File: src/rtl/serial_deserializer_pkg.sv
// Shared definitions for the serial deserializer.
//   state_e        : word-assembly FSM states (IDLE = no bits held, SHIFT = partial word)
//   DEFAULT_WIDTH  : default word length in bits
//   count_width()  : width of a counter that must hold the values 0..width
package serial_deserializer_pkg;

  typedef enum logic {
    ST_IDLE  = 1'b0,
    ST_SHIFT = 1'b1
  } state_e;

  localparam int DEFAULT_WIDTH = 8;

  function automatic int count_width(input int width);
    return $clog2(width + 1);
  endfunction

endpackage

File: src/rtl/serial_deserializer_if.sv
// Bus interface of the serial deserializer.
//   Serial side : sin, sin_valid, dir, flush
//   Word side   : o, o_valid, o_ready
//   Status      : busy, overrun, ovr_clr
// The master modport is the environment (bit producer + word consumer);
// the slave modport is the deserializer itself.
interface serial_deserializer_if
  import serial_deserializer_pkg::*;
#(
  parameter int WIDTH = DEFAULT_WIDTH
);

  logic             sin;
  logic             sin_valid;
  logic             dir;
  logic             flush;
  logic [WIDTH-1:0] o;
  logic             o_valid;
  logic             o_ready;
  logic             busy;
  logic             overrun;
  logic             ovr_clr;

  modport master (
    output sin, sin_valid, dir, flush, o_ready, ovr_clr,
    input  o, o_valid, busy, overrun
  );

  modport slave (
    input  sin, sin_valid, dir, flush, o_ready, ovr_clr,
    output o, o_valid, busy, overrun
  );

endinterface

File: src/rtl/serial_deserializer_bit_counter.sv
// Bit counter for one word of the deserializer.
//   clk, reset : clock, synchronous active-low reset
//   inc_i      : one bit accepted this edge
//   clr_i      : abandon the current word (count back to 0)
//   term_o     : the bit accepted this edge completes the word
//                (count == WIDTH-1 together with inc_i); count wraps to 0
module deser_bit_counter
  import serial_deserializer_pkg::*;
#(
  parameter int WIDTH = DEFAULT_WIDTH
) (
  input  logic clk,
  input  logic reset,
  input  logic inc_i,
  input  logic clr_i,
  output logic term_o
);

  localparam int CW = count_width(WIDTH);

  logic [CW-1:0] count_q, count_d;

  assign term_o = inc_i && (count_q == CW'(WIDTH - 1));

  always_comb begin
    count_d = count_q;
    if (clr_i) begin
      count_d = '0;
    end else if (term_o) begin
      count_d = '0;
    end else if (inc_i) begin
      count_d = count_q + CW'(1);
    end
  end

  always_ff @(posedge clk) begin
    if (!reset) begin
      count_q <= '0;
    end else begin
      count_q <= count_d;
    end
  end

endmodule

File: src/rtl/serial_deserializer.sv
// Serial-to-parallel deserializer with a one-word holding register.
//   clk, reset : clock, synchronous active-low reset
//   bus        : serial_deserializer_if slave modport
//                sin/sin_valid/dir/flush in, o/o_valid/o_ready word handshake,
//                busy (partial word), overrun (sticky drop flag) / ovr_clr.
// Bits are collected in a shift register; the completing bit is merged
// combinationally so the word reaches the holding register on that same edge.
module serial_deserializer
  import serial_deserializer_pkg::*;
#(
  parameter int WIDTH = DEFAULT_WIDTH
) (
  input  logic                  clk,
  input  logic                  reset,
  serial_deserializer_if.slave  bus
);

  state_e           state_q, state_d;
  logic             dir_q, dir_d;
  logic [WIDTH-1:0] sh_q, sh_d;
  logic [WIDTH-1:0] o_q, o_d;
  logic             o_valid_q, o_valid_d;
  logic             overrun_q, overrun_d;

  logic             accept;
  logic             term;
  logic             eff_dir;
  logic             drop;
  logic [WIDTH-1:0] shl;
  logic [WIDTH-1:0] shr;
  logic [WIDTH-1:0] shifted;

  // flush wins over a concurrent bit: that bit is neither counted nor shifted
  assign accept = bus.sin_valid && !bus.flush;

  deser_bit_counter #(.WIDTH(WIDTH)) u_counter (
    .clk    (clk),
    .reset  (reset),
    .inc_i  (accept),
    .clr_i  (bus.flush),
    .term_o (term)
  );

  // Both shift candidates, one bit position at a time
  for (genvar gi = 0; gi < WIDTH; gi++) begin : g_shift
    if (gi == 0) begin : g_shl_lsb
      assign shl[gi] = bus.sin;
    end else begin : g_shl_mid
      assign shl[gi] = sh_q[gi-1];
    end
    if (gi == WIDTH - 1) begin : g_shr_msb
      assign shr[gi] = bus.sin;
    end else begin : g_shr_mid
      assign shr[gi] = sh_q[gi+1];
    end
  end

  // The first bit of a word uses the live dir; later bits use the latched copy
  assign eff_dir = (state_q == ST_IDLE) ? bus.dir : dir_q;
  assign shifted = eff_dir ? shr : shl;

  always_comb begin
    state_d   = state_q;
    dir_d     = dir_q;
    sh_d      = sh_q;
    o_d       = o_q;
    o_valid_d = o_valid_q;
    overrun_d = overrun_q;
    drop      = 1'b0;

    if (bus.flush) begin
      state_d = ST_IDLE;
      sh_d    = '0;
    end else if (accept) begin
      if (state_q == ST_IDLE) begin
        dir_d = bus.dir;
      end
      if (term) begin
        // word leaves through the holding register; start the next one clean
        state_d = ST_IDLE;
        sh_d    = '0;
      end else begin
        state_d = ST_SHIFT;
        sh_d    = shifted;
      end
    end

    // A consume and a completion on the same edge hand over without a gap
    if (accept && term) begin
      if (!o_valid_q || bus.o_ready) begin
        o_d       = shifted;
        o_valid_d = 1'b1;
      end else begin
        drop = 1'b1;
      end
    end else if (o_valid_q && bus.o_ready) begin
      o_valid_d = 1'b0;
    end

    if (drop) begin
      overrun_d = 1'b1;
    end else if (bus.ovr_clr) begin
      overrun_d = 1'b0;
    end
  end

  always_ff @(posedge clk) begin
    if (!reset) begin
      state_q   <= ST_IDLE;
      dir_q     <= 1'b0;
      sh_q      <= '0;
      o_q       <= '0;
      o_valid_q <= 1'b0;
      overrun_q <= 1'b0;
    end else begin
      state_q   <= state_d;
      dir_q     <= dir_d;
      sh_q      <= sh_d;
      o_q       <= o_d;
      o_valid_q <= o_valid_d;
      overrun_q <= overrun_d;
    end
  end

  assign bus.o       = o_q;
  assign bus.o_valid = o_valid_q;
  assign bus.busy    = (state_q == ST_SHIFT);
  assign bus.overrun = overrun_q;

endmodule
File: src/flat_wrapper.sv
// flat-port wrapper written by rule: the top's interface ports become plain ports
module serial_deserializer_flat import serial_deserializer_pkg::*;
#(
  parameter int WIDTH = DEFAULT_WIDTH
)
  (clk, reset, bus_sin, bus_sin_valid, bus_dir, bus_flush, bus_o_ready, bus_ovr_clr, bus_o, bus_o_valid, bus_busy, bus_overrun);
  serial_deserializer_if #(.WIDTH(WIDTH)) bus_i ();
  input  logic clk;
  input  logic reset;
  input wire logic [$bits(bus_i.sin)-1:0] bus_sin;
  input wire logic [$bits(bus_i.sin_valid)-1:0] bus_sin_valid;
  input wire logic [$bits(bus_i.dir)-1:0] bus_dir;
  input wire logic [$bits(bus_i.flush)-1:0] bus_flush;
  input wire logic [$bits(bus_i.o_ready)-1:0] bus_o_ready;
  input wire logic [$bits(bus_i.ovr_clr)-1:0] bus_ovr_clr;
  output wire logic [$bits(bus_i.o)-1:0] bus_o;
  output wire logic [$bits(bus_i.o_valid)-1:0] bus_o_valid;
  output wire logic [$bits(bus_i.busy)-1:0] bus_busy;
  output wire logic [$bits(bus_i.overrun)-1:0] bus_overrun;
  assign bus_i.sin = bus_sin;
  assign bus_i.sin_valid = bus_sin_valid;
  assign bus_i.dir = bus_dir;
  assign bus_i.flush = bus_flush;
  assign bus_i.o_ready = bus_o_ready;
  assign bus_i.ovr_clr = bus_ovr_clr;
  assign bus_o = bus_i.o;
  assign bus_o_valid = bus_i.o_valid;
  assign bus_busy = bus_i.busy;
  assign bus_overrun = bus_i.overrun;
  serial_deserializer #(.WIDTH(WIDTH)) u_core (.clk(clk), .reset(reset), .bus(bus_i));
endmodule
File: config.mk
export PLATFORM = ihp-sg13g2
export DESIGN_NAME = serial_deserializer_flat
export DESIGN_NICKNAME = d
export VERILOG_FILES = /design/src/rtl/serial_deserializer_pkg.sv /design/src/rtl/serial_deserializer_if.sv /design/src/rtl/serial_deserializer_bit_counter.sv /design/src/rtl/serial_deserializer.sv /design/src/flat_wrapper.sv
export SDC_FILE = /design/constraint.sdc
export NUM_CORES = 1
export LEC_CHECK = 0
export ABC_AREA = 1
export BUFFER_PORTS_ARGS = -buffer_cell sg13g2_buf_2
export CAP_MARGIN = 20
export CORE_MARGIN = 35
export CORE_UTILIZATION = 50
export DETAILED_ROUTE_END_ITERATION = 10
export PLACE_DENSITY = 0.73
export REMOVE_ABC_BUFFERS = 1
export SLEW_MARGIN = 0
export SYNTH_ARGS = -nofsm -noshare
export SYNTH_HDL_FRONTEND = slang
export SYNTH_HIERARCHICAL = 1
export SYNTH_SLANG_ARGS = --single-unit
File: constraint.sdc
create_clock -name clk -period 3.3 [get_ports clk]
set_clock_uncertainty 0.15 [all_clocks]
set_input_delay 0.66 -clock clk [delete_from_list [all_inputs] [get_ports clk]]
set_output_delay 0.66 -clock clk [all_outputs]
set_load 0.005 [all_outputs]
==> results of run 1 <==
## cell type report
class                   count  area share
flip-flops and latches     24       0.444
multi-input cells         104       0.355
repair buffers             25      0.0808
clock buffers               5      0.0171
inverters                  18      0.0370
tie cells                  24      0.0658
## power by group through the flow
stage          combinational, mW  sequential (mW)  clock [mW]
2_1_floorplan             0.0190            0.403           0
3_3_place_gp              0.0281            0.403           0
3_5_place_dp              0.0286            0.403           0
4_1_cts                   0.0287            0.395      0.0904
5_1_grt                   0.0329            0.394       0.100
6_report                  0.0294            0.396      0.0856
## Yosys cell counts
cell,instances,area (um2)
nor2b_2,3,38.1
buf_2,1,9.07
nor3_1,1,9.07
nor2b_1,1,9.07
nor2_2,3,32.7
nor3_2,1,16.3
o21ai_1,2,18.1
tiehi,2,14.5
inv_1,18,98.0
a21oi_1,18,163
a21oi_2,2,29.0
nand2_2,8,87.1
nand3_1,17,154
nand2b_1,8,72.6
nand2b_2,3,43.5
dfrbpq_1,24,1180
nor2_1,13,94.3
buf_4,2,29.0
nand2_1,24,174
## routing by layer
metal / track usage / part of all wire
Metal4: 0 / 0.031
Metal3: 0.0413 / 0.41
Metal2: 0.0713 / 0.56
Metal5: 0 / 0.0024
## critical path, cell delays in order
cell,delay [ns]
buf_2,0.07
nand2b_2,0.13
inv_1,0.11
nand2_2,0.08
nor2b_2,0.10
nand2_2,0.06
nor2_1,0.10
nor2b_2,0.17
nand2_2,0.06
buf_1,0.16
nand2b_1,0.07
nand2_1,0.05
nor2_1,0.06
## sequential cells by signal, summed over array words and instances, names as in the netlist
register	cells
u_core/bus.busy	1
u_core/bus.o	8
u_core/bus.o_valid	1
u_core/bus.overrun	1
u_core/dir_q	1
u_core/sh_q	8
u_core/u_counter/count_q	4
## path summary, 6_finish.rpt
| path | cells after the start | slack, ns | endpoint | start |
|---|---|---|---|---|
| setup / recovery | 13 | 1.34 | u_core/bus.o[7] | bus_flush |
| hold / removal | 2 | 0.14 | u_core/u_counter/count_q[3] | u_core/u_counter/count_q[3] |
| setup reg to reg | 10 | 1.90 | u_core/bus.o[7] | u_core/u_counter/count_q[0] |
| hold reg to reg | 2 | 0.14 | u_core/u_counter/count_q[3] | u_core/u_counter/count_q[3] |
## cell families after synthesis
| family | after synthesis | share of synthesized area |
|---|---|---|
| other | 2 | 0.00640 |
| AOI/OAI and AO/OA | 22 | 0.0928 |
| and+or+nand+nor | 82 | 0.322 |
| buffers and inverters | 21 | 0.0600 |
| DFF | 24 | 0.518 |
## stage by stage
step	setup slack (ns)	power, mW	util
finish	1.34	0.511	0.613
detailed placement	1.14	0.432	0.603
floorplan	1.31	0.422	-
global placement	1.22	0.431	0.603
global route	1.23	0.528	0.613
CTS	1.35	0.514	0.613
==> PnR_summary.wiki, run 1 <==
{| class="wikitable"
! Metric !! Value
|-
| Post-Route WL || between 3000 and 4000 um
|-
| Maximum ir drop on the vdd rail || 1.97 mV
|-
| Reg clk slew, reported paths || around 0.06 ns
|-
| Ys Warns || 5
|-
| Wire length of the first global-routing pass || roughly 5800 um
|-
| Startpoint Class || input port
|-
| Area of combinational cells with multiple inputs || 942 um2
|-
| CTS root buf || buf_2
|-
| Worst hold slack || about 0.14 ns
|-
| Yosys cell types || 19
|-
| Sequential area share after synthesis || 0.518
|-
| Setup fix buffers added after clock tree synthesis || 0
|-
| WP data required || ~3.2 ns
|-
| Netlist area before placement || 0.00227 mm2
|-
| Post-Synthesis Mean Instance Area || ~15 um2
|-
| H-tree Lvls || 2
|-
| Clock Sink Count || 24
|-
| Layout filler cell count || between 200 and 250
|-
| Final Setup Violations || 0
|-
| Biggest fanout along the worst timing path || 8
|-
| Maximum root-to-sink buffer count || 2
|-
| Final Slew Violations || 0
|-
| Number of standard cells in the final layout excluding fillers || 200
|-
| Metal2 wire length || about 2000 um
|-
| NumNets Final || 210
|-
| Proportion of power drawn by the clock network || 0.168
|-
| Worst slew slack as a fraction of its limit || 0.927
|-
| Signal arrival time at the worst endpoint || 1.88 ns
|-
| Number of clock buffers inserted by TritonCTS || 5
|-
| Io pins || 19
|-
| Power density over the cells || 193 mW/mm2
|-
| Count of antenna diodes in the layout || 0
|-
| Via count || 1,022
|-
| Number of max-fanout violations in the final report || 0
|-
| Peak clock frequency supported by timing || 0.511 GHz
|-
| Share of layout cells above drive strength 1 || 0.215
|-
| Number of global-route vias before repair || 1,022
|-
| Remaining global-route overflow || 0
|-
| Fin area || 0.00265 mm2
|-
| Highest-count cells in the layout ignoring fill and taps || 24 x nand2_1, 24 x dfrbpq_1, 24 x tiehi
|-
| Detail Route Antenna Nets || 0
|-
| Starting DRT DRC Count || 34
|-
| Total cell area at the placement stage || ~0.0026 mm2
|-
| Antenna violations before repair || 0
|-
| Post-route fraction of the period consumed by the critical path || 0.593
|-
| Wire length on Metal4 || 113 um
|-
| Status || complete, no violations
|-
| Drt drc || 0
|-
| Register bit count reported by yosys || 24
|-
| Static leakage || 114 nW
|-
| TritonCTS clock tree || done
|-
| RSZ-0062 raised after global routing || false
|-
| Relative contribution of sequential cells to total power || 0.775
|-
| Cell count after synthesis || 151
|-
| Weighted congestion at the end of routability-driven global placement || 0.471
|-
| Number of buffers inserted by port buffering || 18
|-
| Full die area || 0.0189 mm2
|-
| Number of hold buffers added after CTS || 0
|-
| Starting density of the core || 0.525
|-
| Number of gates resized after CTS || 0
|-
| Largest net degree at the start of global routing || 9
|-
| Final period demand of the worst path || 1.96 ns
|-
| Width of the chip || approximately 140 um
|-
| Mean routed wirelength per cell || 18.4 um
|-
| Number of cell rows || 17
|-
| Insertion delay to the later sink of the worst-skew pair || 0.20 ns
|-
| Layout overhead on the synthesized area || 16.8%
|-
| Crit. End Element || flip-flop
|-
| Total Neg Setup Slack || 0 ns
|-
| Max Cap Violations || 0
|-
| Routed via count divided by cell count || around 5
|-
| Height of the chip || 137 um
|-
| Net Sw Power || 0.0768 mW
|-
| Internal power || 0.434 mW
|-
| Hold violation total from the final report || 0
|-
| Well-Tap Cells || 0
|-
| Tightest Hold Check Type || flip-flop to flip-flop
|-
| Core ar. || 0.00432 mm2
|-
| Part of the power in combinational logic || 0.058
|-
| Placed wire-length estimate || 3040 um
|-
| Aggregate global-route resource usage || 0.0273
|-
| Pre-antenna DRT Iters || 4
|-
| Register area || 0.00118 mm2
|-
| Worst Setup Path Type || input port to flip-flop
|-
| Worst-margin pin slew || 0.184 ns
|-
| Routed wire length on Metal3 || 1500 um
|-
| Net Sw Frac || 0.150
|-
| Post-Place Cells || 195
|}
(Power assumes the default switching activity.)
==> run 2, diff against run 1 <==
clock period = 2 ns   (was 3.3 ns; I/O delays follow)
==> run 2 against run 1 <==
Via count rose by 1.9%. Clock power rose by 69%. Total power grew 66%. Hold slack lost 0.0035 ns. Register-to-register slack lost 1.3 ns. First-iteration DRC count increased by 41%. Non-clock buffer count stayed put. Cell area is the same. Sequential share of layout area is the same. Sequential power rose by 65%. Largest cell class unchanged.
==> PnR_summary.wiki, run 2 (synthesized netlist as in run 1, its figures left out) <==
{| class="wikitable"
! Metric !! Value
|-
| Remaining global-route overflow || 0 (unchanged)
|-
| Register area || 0.00118 mm2 (unchanged)
|-
| Routed wire length on Metal3 || 1480 um (-1.5%)
|-
| Clock Sink Count || 24 (unchanged)
|-
| Worst Setup Path Type || input port to flip-flop
|-
| Io pins || 19 (unchanged)
|-
| TritonCTS clock tree || done
|-
| Area of combinational cells with multiple inputs || 942 um2 (unchanged)
|-
| Weighted congestion at the end of routability-driven global placement || 0.474 (+0.55%)
|-
| Worst Setup Slack, final || 0.280 ns (-1.06 ns)
|-
| Number of gates resized after CTS || 0 (unchanged)
|-
| Pre-antenna DRT Iters || 4 (unchanged)
|-
| Reg clk slew, reported paths || 0.07 ns (about the same)
|-
| Overall Power || 0.846 mW (+66%)
|-
| Max Cap Violations || 0 (unchanged)
|-
| Number of max-fanout violations in the final report || 0 (unchanged)
|-
| WP data required || 1.93 ns (-1.29 ns)
|-
| H-tree Lvls || 2 (unchanged)
|-
| Maximum root-to-sink buffer count || 2 (unchanged)
|-
| Highest-count cells in the layout ignoring fill and taps || 24 x nand2_1, 24 x dfrbpq_1, 24 x tiehi
|-
| Status || complete, no violations
|-
| Peak clock frequency supported by timing || about 0.58 GHz
|-
| Antenna violations before repair || 0 (unchanged)
|-
| Drt drc || 0 (unchanged)
|-
| Wire length of the first global-routing pass || 6320 um (+8.4%)
|-
| NumNets Final || 210 (unchanged)
|-
| Post-place setup slack || 0.0719 ns (-1.07 ns)
|-
| CTS root buf || buf_2
|-
| Biggest fanout along the worst timing path || 8 (unchanged)
|-
| Detail Route Antenna Nets || 0 (unchanged)
|-
| Share of layout cells above drive strength 1 || 0.215 (unchanged)
|-
| Post-Route WL || 3930 um (+6.7%)
|-
| Number of cell rows || 17 (unchanged)
|-
| Starting density of the core || 0.525 (unchanged)
|-
| Worst-margin pin slew || 0.163 ns (-0.0206 ns)
|-
| Largest net degree at the start of global routing || 9 (unchanged)
|-
| Crit. End Element || flip-flop
|-
| Count of antenna diodes in the layout || 0 (unchanged)
|-
| Final Setup Violations || 0 (unchanged)
|-
| Starting DRT DRC Count || 48 (+41%)
|-
| Full die area || 0.0189 mm2 (unchanged)
|-
| Number of global-route vias before repair || 1,087 (+6.4%)
|-
| Power density over the cells || 319 mW/mm2 (+66%)
|-
| Width of the chip || 137 um (unchanged)
|-
| Aggregate global-route resource usage || 0.0291 (+0.00179)
|-
| Tightest Hold Check Type || flip-flop to flip-flop
|-
| Signal arrival time at the worst endpoint || 1.65 ns (-0.23 ns)
|-
| Post-route fraction of the period consumed by the critical path || 0.860
|-
| Height of the chip || 137 um (unchanged)
|-
| Final Slew Violations || 0 (unchanged)
|-
| Final period demand of the worst path || 1.72 ns
|-
| Startpoint Class || input port
|-
| Insertion delay to the later sink of the worst-skew pair || 0.20 ns (about the same)
|-
| RSZ-0062 raised after global routing || false
|-
| Layout filler cell count || 235 (-5.2%)
|-
| Worst slew slack as a fraction of its limit || 0.935 (+0.00823)
|-
| Mean routed wirelength per cell || 19.6 um (+6.7%)
|-
| Layout overhead on the synthesized area || 16.8% (unchanged)
|-
| Number of hold buffers added after CTS || 0 (unchanged)
|-
| Maximum ir drop on the vdd rail || 2.06 mV (+4.4%)
|-
| Total Neg Setup Slack || 0 ns (unchanged)
|-
| Wire length on Metal4 || 64 um (-43%)
|-
| Hold violation total from the final report || 0 (unchanged)
|-
| Static leakage || 115 nW (+1.0%)
|-
| Number of clock buffers inserted by TritonCTS || 5 (unchanged)
|-
| Via count || 1,041 (+1.9%)
|-
| Core ar. || 0.00432 mm2 (unchanged)
|-
| Metal2 wire length || 2370 um (+16%)
|-
| Number of buffers inserted by port buffering || 18 (unchanged)
|-
| Well-Tap Cells || 0 (unchanged)
|-
| Placed wire-length estimate || 3280 um (+7.7%)
|-
| Setup fix buffers added after clock tree synthesis || 0 (unchanged)
|-
| Routed via count divided by cell count || 5.21 (+1.9%)
|}
-- run 2: worst paths after layout --
path                          startpoint                          end  slack [ns]  cells after the start
max reg2reg  u_core/u_counter/count_q[0]              u_core/bus.o[1]        0.59                     10
min reg2reg  u_core/u_counter/count_q[3]  u_core/u_counter/count_q[3]        0.14                      2
max                            bus_flush              u_core/bus.o[1]        0.28                     13
min          u_core/u_counter/count_q[3]  u_core/u_counter/count_q[3]        0.14                      2
-- run 2: worst max-delay path: stages --
cell,delay [ns]
buf_2,0.07
nand2b_2,0.13
inv_1,0.12
nand2_2,0.07
nor2b_2,0.10
nand2_2,0.07
nor2_1,0.10
nor2b_2,0.16
nand2_2,0.09
buf_1,0.16
nand2b_1,0.06
nand2_1,0.05
nor2_1,0.07
-- run 2: where the power goes --
| group | switching [mW] | internal [mW] | total, mW |
|---|---|---|---|
| sequential | 0.00242 | 0.650 | 0.652 |
| clock | 0.0947 | 0.0501 | 0.145 |
| combinational | 0.0334 | 0.0153 | 0.0487 |
| total | 0.131 | 0.715 | 0.846 |
-- run 2: routing by layer --
layer   share of wire  global-route usage  vias to the layer above
Metal1              -                   -                      571
Metal2           0.60              0.0799                      444
Metal3           0.38              0.0409                       24
Metal4          0.016                   0                        2
Metal5         0.0020                   0                        -
-- run 2: area by class of cell --
| class | instances | area share |
|---|---|---|
| repair buffers | 25 | 0.0808 |
| clock buffers | 5 | 0.0171 |
| tie cells | 24 | 0.0658 |
| multi-input cells | 104 | 0.355 |
| flip-flops and latches | 24 | 0.444 |
| inverters | 18 | 0.0370 |
-- run 2: through the flow --
stage | instances | instance area [um2] | utilization | hold WS (ns)
6_report | 200 | 2650 | 0.613 | 0.141
5_1_grt | 200 | 2650 | 0.613 | 0.151
3_5_place_dp | 195 | 2600 | 0.603 | 0.124
2_1_floorplan | 170 | 2390 | - | 0.103
3_3_place_gp | 195 | 2600 | 0.603 | 0.125
4_1_cts | 200 | 2650 | 0.613 | 0.144
==> run 3, diff against run 2 <==
ABC_AREA = 0   (was 1)
CTS_CLUSTER_DIAMETER = 60   (was not set)
MAX_ROUTING_LAYER = Metal4   (was not set)
PLACE_DENSITY = 0.74   (was 0.73)
==> run 3 against run 2 <==
Utilization rose by 0.92 points. Global-route usage rose by 0.57 points. Cell area fell by 9.9%. Wire length fell by 18%. Sequential power barely moved. Hold slack improved by 0.0054 ns. Critical path depth fell by 4. Die area fell by 5.1%. Maximum frequency rose by 8.5%. Critical path type unchanged. Critical endpoint is now u_core/bus.o[3]. Largest cell class unchanged. Largest power group unchanged. Highest routed layer is now Metal4.
==> PnR_summary.wiki, run 3 <==
{| class="wikitable"
! Metric !! Value
|-
| Biggest fanout along the worst timing path || 8 (unchanged)
|-
| Clock Sink Count || 24 (unchanged)
|-
| Mux contribution to synthesized area || 0.0803 (+0.0803)
|-
| Final Setup Violations || 0 (unchanged)
|-
| TritonCTS clock tree || done
|-
| Worst Setup Path Type || input port to flip-flop
|-
| Mean routed wirelength per cell || 20.5 um (+4.6%)
|-
| Largest net degree at the start of global routing || 9 (unchanged)
|-
| Maximum root-to-sink buffer count || 2 (unchanged)
|-
| Worst path bufs/invs || 2 (-1)
|-
| Fraction of the mapped netlist area in simple logic gates || 0.172 (-0.150)
|-
| Leading cell type by number of instances after synthesis || dfrbpq_1
|-
| CTS root buf || buf_2
|-
| Worst Setup Slack, final || 0.415 ns (+0.135 ns)
|-
| Cell count after synthesis || 110 (-27%)
|-
| Ys Warns || 5 (unchanged)
|-
| Height of the chip || 134 um (-2.6%)
|-
| Highest-count cells in the layout ignoring fill and taps || 24 x dfrbpq_1, 24 x tiehi, 23 x buf_2, 23 x nor2_1
|-
| Proportion of power drawn by the clock network || 0.170 (about the same)
|-
| Number of gates resized after CTS || 0 (unchanged)
|-
| Number of global-route vias before repair || 825 (-24%)
|-
| Largest family of logic cells by synthesized area || simple AND/OR/NAND/NOR gates
|-
| Starting density of the core || 0.531 (+0.00557)
|-
| Layout filler cell count || 200 (-15%)
|-
| Global-route Metal4 utilization || 0 (unchanged)
|-
| Routed via count divided by cell count || 5.23 (+0.50%)
|-
| Netlist area before placement || 0.00203 mm2 (-10%)
|-
| Pre-antenna DRT Iters || 2 (-2)
|-
| Crit. End Element || flip-flop
|-
| Final period demand of the worst path || 1.59 ns (-0.135 ns)
|-
| Commonest cells post-synth || 24 x dfrbpq_1, 23 x nor2_1, 10 x inv_1, 10 x o21ai_1, 9 x mux2_1
|-
| Share of layout cells above drive strength 1 || 0.179 (-0.0355)
|-
| Well-Tap Cells || 0 (unchanged)
|-
| Relative contribution of sequential cells to total power || 0.785 (+0.014)
|-
| Width of the chip || 134 um (-2.6%)
|-
| Grt Metal3 use || 0.0393 (-0.00159)
|-
| Total Neg Setup Slack || 0 ns (unchanged)
|-
| Worst hold slack || 0.147 ns (+0.00544 ns)
|-
| RSZ-0062 raised after global routing || false
|-
| Status || complete, no violations
|-
| Post-Synthesis Mean Instance Area || 18.5 um2 (+23%)
|-
| Register bit count reported by yosys || 24 (unchanged)
|-
| Number of clock buffers inserted by TritonCTS || 5 (unchanged)
|-
| Worst slew slack as a fraction of its limit || 0.873 (-0.0621)
|-
| Global-route Metal2 utilization || 0.0641 (-0.0158)
|-
| Startpoint Class || input port
|-
| Max Cap Violations || 0 (unchanged)
|-
| Via count || 816 (-22%)
|-
| Number of cell rows || 16 (-1)
|-
| Biggest area contributors in the synthesized netlist || dfrbpq_1 58%, nor2_1 8.2%, mux2_1 8.0%
|-
| Full die area || 0.0179 mm2 (-5.1%)
|-
| Aggregate global-route resource usage || 0.0349 (+0.00574)
|-
| Starting DRT DRC Count || 35 (-27%)
|-
| Largest stage delay on the critical path || 0.21 ns (+0.05 ns)
|-
| Number of max-fanout violations in the final report || 0 (unchanged)
|-
| Worst-margin pin slew || 0.319 ns (+0.156 ns)
|-
| Internal power || 0.714 mW (-0.13%)
|-
| Most used routing layer || Metal2
|-
| H-tree Lvls || 2 (unchanged)
|-
| Slack of the worst reg-to-reg path || 0.62 ns (+0.03 ns)
|-
| Static leakage || 99.6 nW (-13%)
|-
| Ordered list of cells on the worst path || buf_2 -> inv_2 -> nor2_1 -> nand4_1 -> nor2_1 -> nand3b_1 -> nor2b_2 -> o21ai_1 -> nor2_1
|-
| Post-Route WL || 3200 um (-18%)
|-
| Power density over the cells || 347 mW/mm2 (+8.7%)
|-
| Most common cell on crit path || nor2_1
|-
| Antenna violations before repair || 0 (unchanged)
|-
| Wire length of the first global-routing pass || 4900 um (-23%)
|-
| Sequential area share after synthesis || 0.578 (+0.0597)
|-
| Weighted congestion at the end of routability-driven global placement || 0.587 (+24%)
|-
| Layout overhead on the synthesized area || 17.3%
|-
| Fraction of synthesized cell area in xor and xnor cells || 0.0214 (+0.0214)
|-
| Tightest Hold Check Type || flip-flop to flip-flop
|-
| Main flop type after synthesis || dfrbpq_1
|-
| Net Sw Power || 0.114 mW (-13%)
|-
| Setup fix buffers added after clock tree synthesis || 0 (unchanged)
|-
| Net Sw Frac || 0.138 (-0.0167)
|-
| Post-route fraction of the period consumed by the critical path || 0.793 (-0.0674)
|-
| Cell accounting for the most synthesized area || dfrbpq_1
|-
| Overall Power || 0.828 mW (-2.1%)
|-
| Yosys cell types || 25 (+6)
|-
| Standard cell with the maximum stage delay on the critical path || nand3b_1
|-
| Reg clk slew, reported paths || 0.06 ns (about the same)
|-
| Io pins || 19 (unchanged)
|-
| Insertion delay to the later sink of the worst-skew pair || 0.20 ns (about the same)
|-
| Number of buffers inserted by port buffering || 18 (unchanged)
|-
| Detail Route Antenna Nets || 0 (unchanged)
|-
| Part of the power in combinational logic || 0.045 (-0.013)
|-
| Synthesized-area fraction occupied by ao, oa, aoi and oai cells || 0.0917 (-0.00105)
|-
| Proportion of netlist area held by the largest area contributor || 0.578 (+0.0597)
|-
| Final Core Density || 0.623 (+0.00919)
|-
| Peak clock frequency supported by timing || 0.631 GHz (+8.5%)
|-
| Count of antenna diodes in the layout || 0 (unchanged)
|-
| Core ar. || 0.00383 mm2 (-11%)
|-
| Final Slew Violations || 0 (unchanged)
|-
| Drt drc || 0 (unchanged)
|-
| Remaining global-route overflow || 0 (unchanged)
|-
| Post-place setup slack || 0.221 ns (+0.149 ns)
|-
| Maximum ir drop on the vdd rail || 1.36 mV (-34%)
|-
| Number of hold buffers added after CTS || 0 (unchanged)
|-
| Crit path max-delay family || simple AND/OR/NAND/NOR gates
|-
| NumNets Final || 166 (-21%)
|-
| WP data required || 1.93 ns (about the same)
|-
| Signal arrival time at the worst endpoint || 1.51 ns (-0.14 ns)
|-
| Placed wire-length estimate || 2670 um (-19%)
|-
| Hold violation total from the final report || 0 (unchanged)
|}
==> run 3: worst paths after layout <==
path / startpoint / endpoint / cells after the start
max: bus_sin_valid / u_core/bus.o[3] / 9
min: u_core/u_counter/count_q[3] / u_core/u_counter/count_q[3] / 1
max reg2reg: u_core/u_counter/count_q[0] / u_core/bus.o[3] / 6
min reg2reg: u_core/u_counter/count_q[3] / u_core/u_counter/count_q[3] / 1
==> run 3: cell families (layout without fill, tap and decap cells) <==
group,after synthesis,count (layout)
muxes,9,9
and+or+nand+nor,40,40
other,2,24
buffers and inverters,13,37
AOI/OAI and AO/OA,19,19
xor gates and xnor gates,3,3
DFF,24,24
==> run 3: per-layer routing <==
| layer | vias up | wire length (um) |
|---|---|---|
| Metal2 | 357 | 1730 |
| Metal3 | 4 | 1460 |
| Metal1 | 455 | - |
| Metal5 | - | 0 |
| Metal4 | 0 | 13 |
==> run 3: area by class of cell <==
type / count / area [um2] / share of cell area
Multi-Input combinational cell: 71 / 744 / 0.312
Inverter: 11 / 61.7 / 0.0259
Timing Repair Buffer: 21 / 185 / 0.0776
Tie cell: 24 / 174 / 0.0730
Clock buffer: 5 / 45.4 / 0.0190
Sequential cell: 24 / 1180 / 0.493
==> run 3: worst reg2reg max path, stage delays in order, from the launching register on <==
cell and delay, ns:
dfrbpq_1 0.23, nand4_1 0.15, nor2_1 0.16, nand3b_1 0.21, nor2b_2 0.20, o21ai_1 0.10, nor2_1 0.06
==> run 3: power by group through the flow <==
| stage | clock network, mW | registers [mW] | logic, mW |
|---|---|---|---|
| finish | 0.141 | 0.650 | 0.0371 |
| global route | 0.162 | 0.649 | 0.0412 |
| CTS | 0.148 | 0.650 | 0.0364 |
| detailed placement | 0 | 0.663 | 0.0362 |
| global placement | 0 | 0.662 | 0.0353 |
| floorplan | 0 | 0.662 | 0.0233 |
==> run 3: metrics by stage <==
stage	cell area, um2	std cells
6_report	2390	156
5_1_grt	2390	156
4_1_cts	2390	156
3_5_place_dp	2340	151
3_3_place_gp	2340	151
2_1_floorplan	2160	130
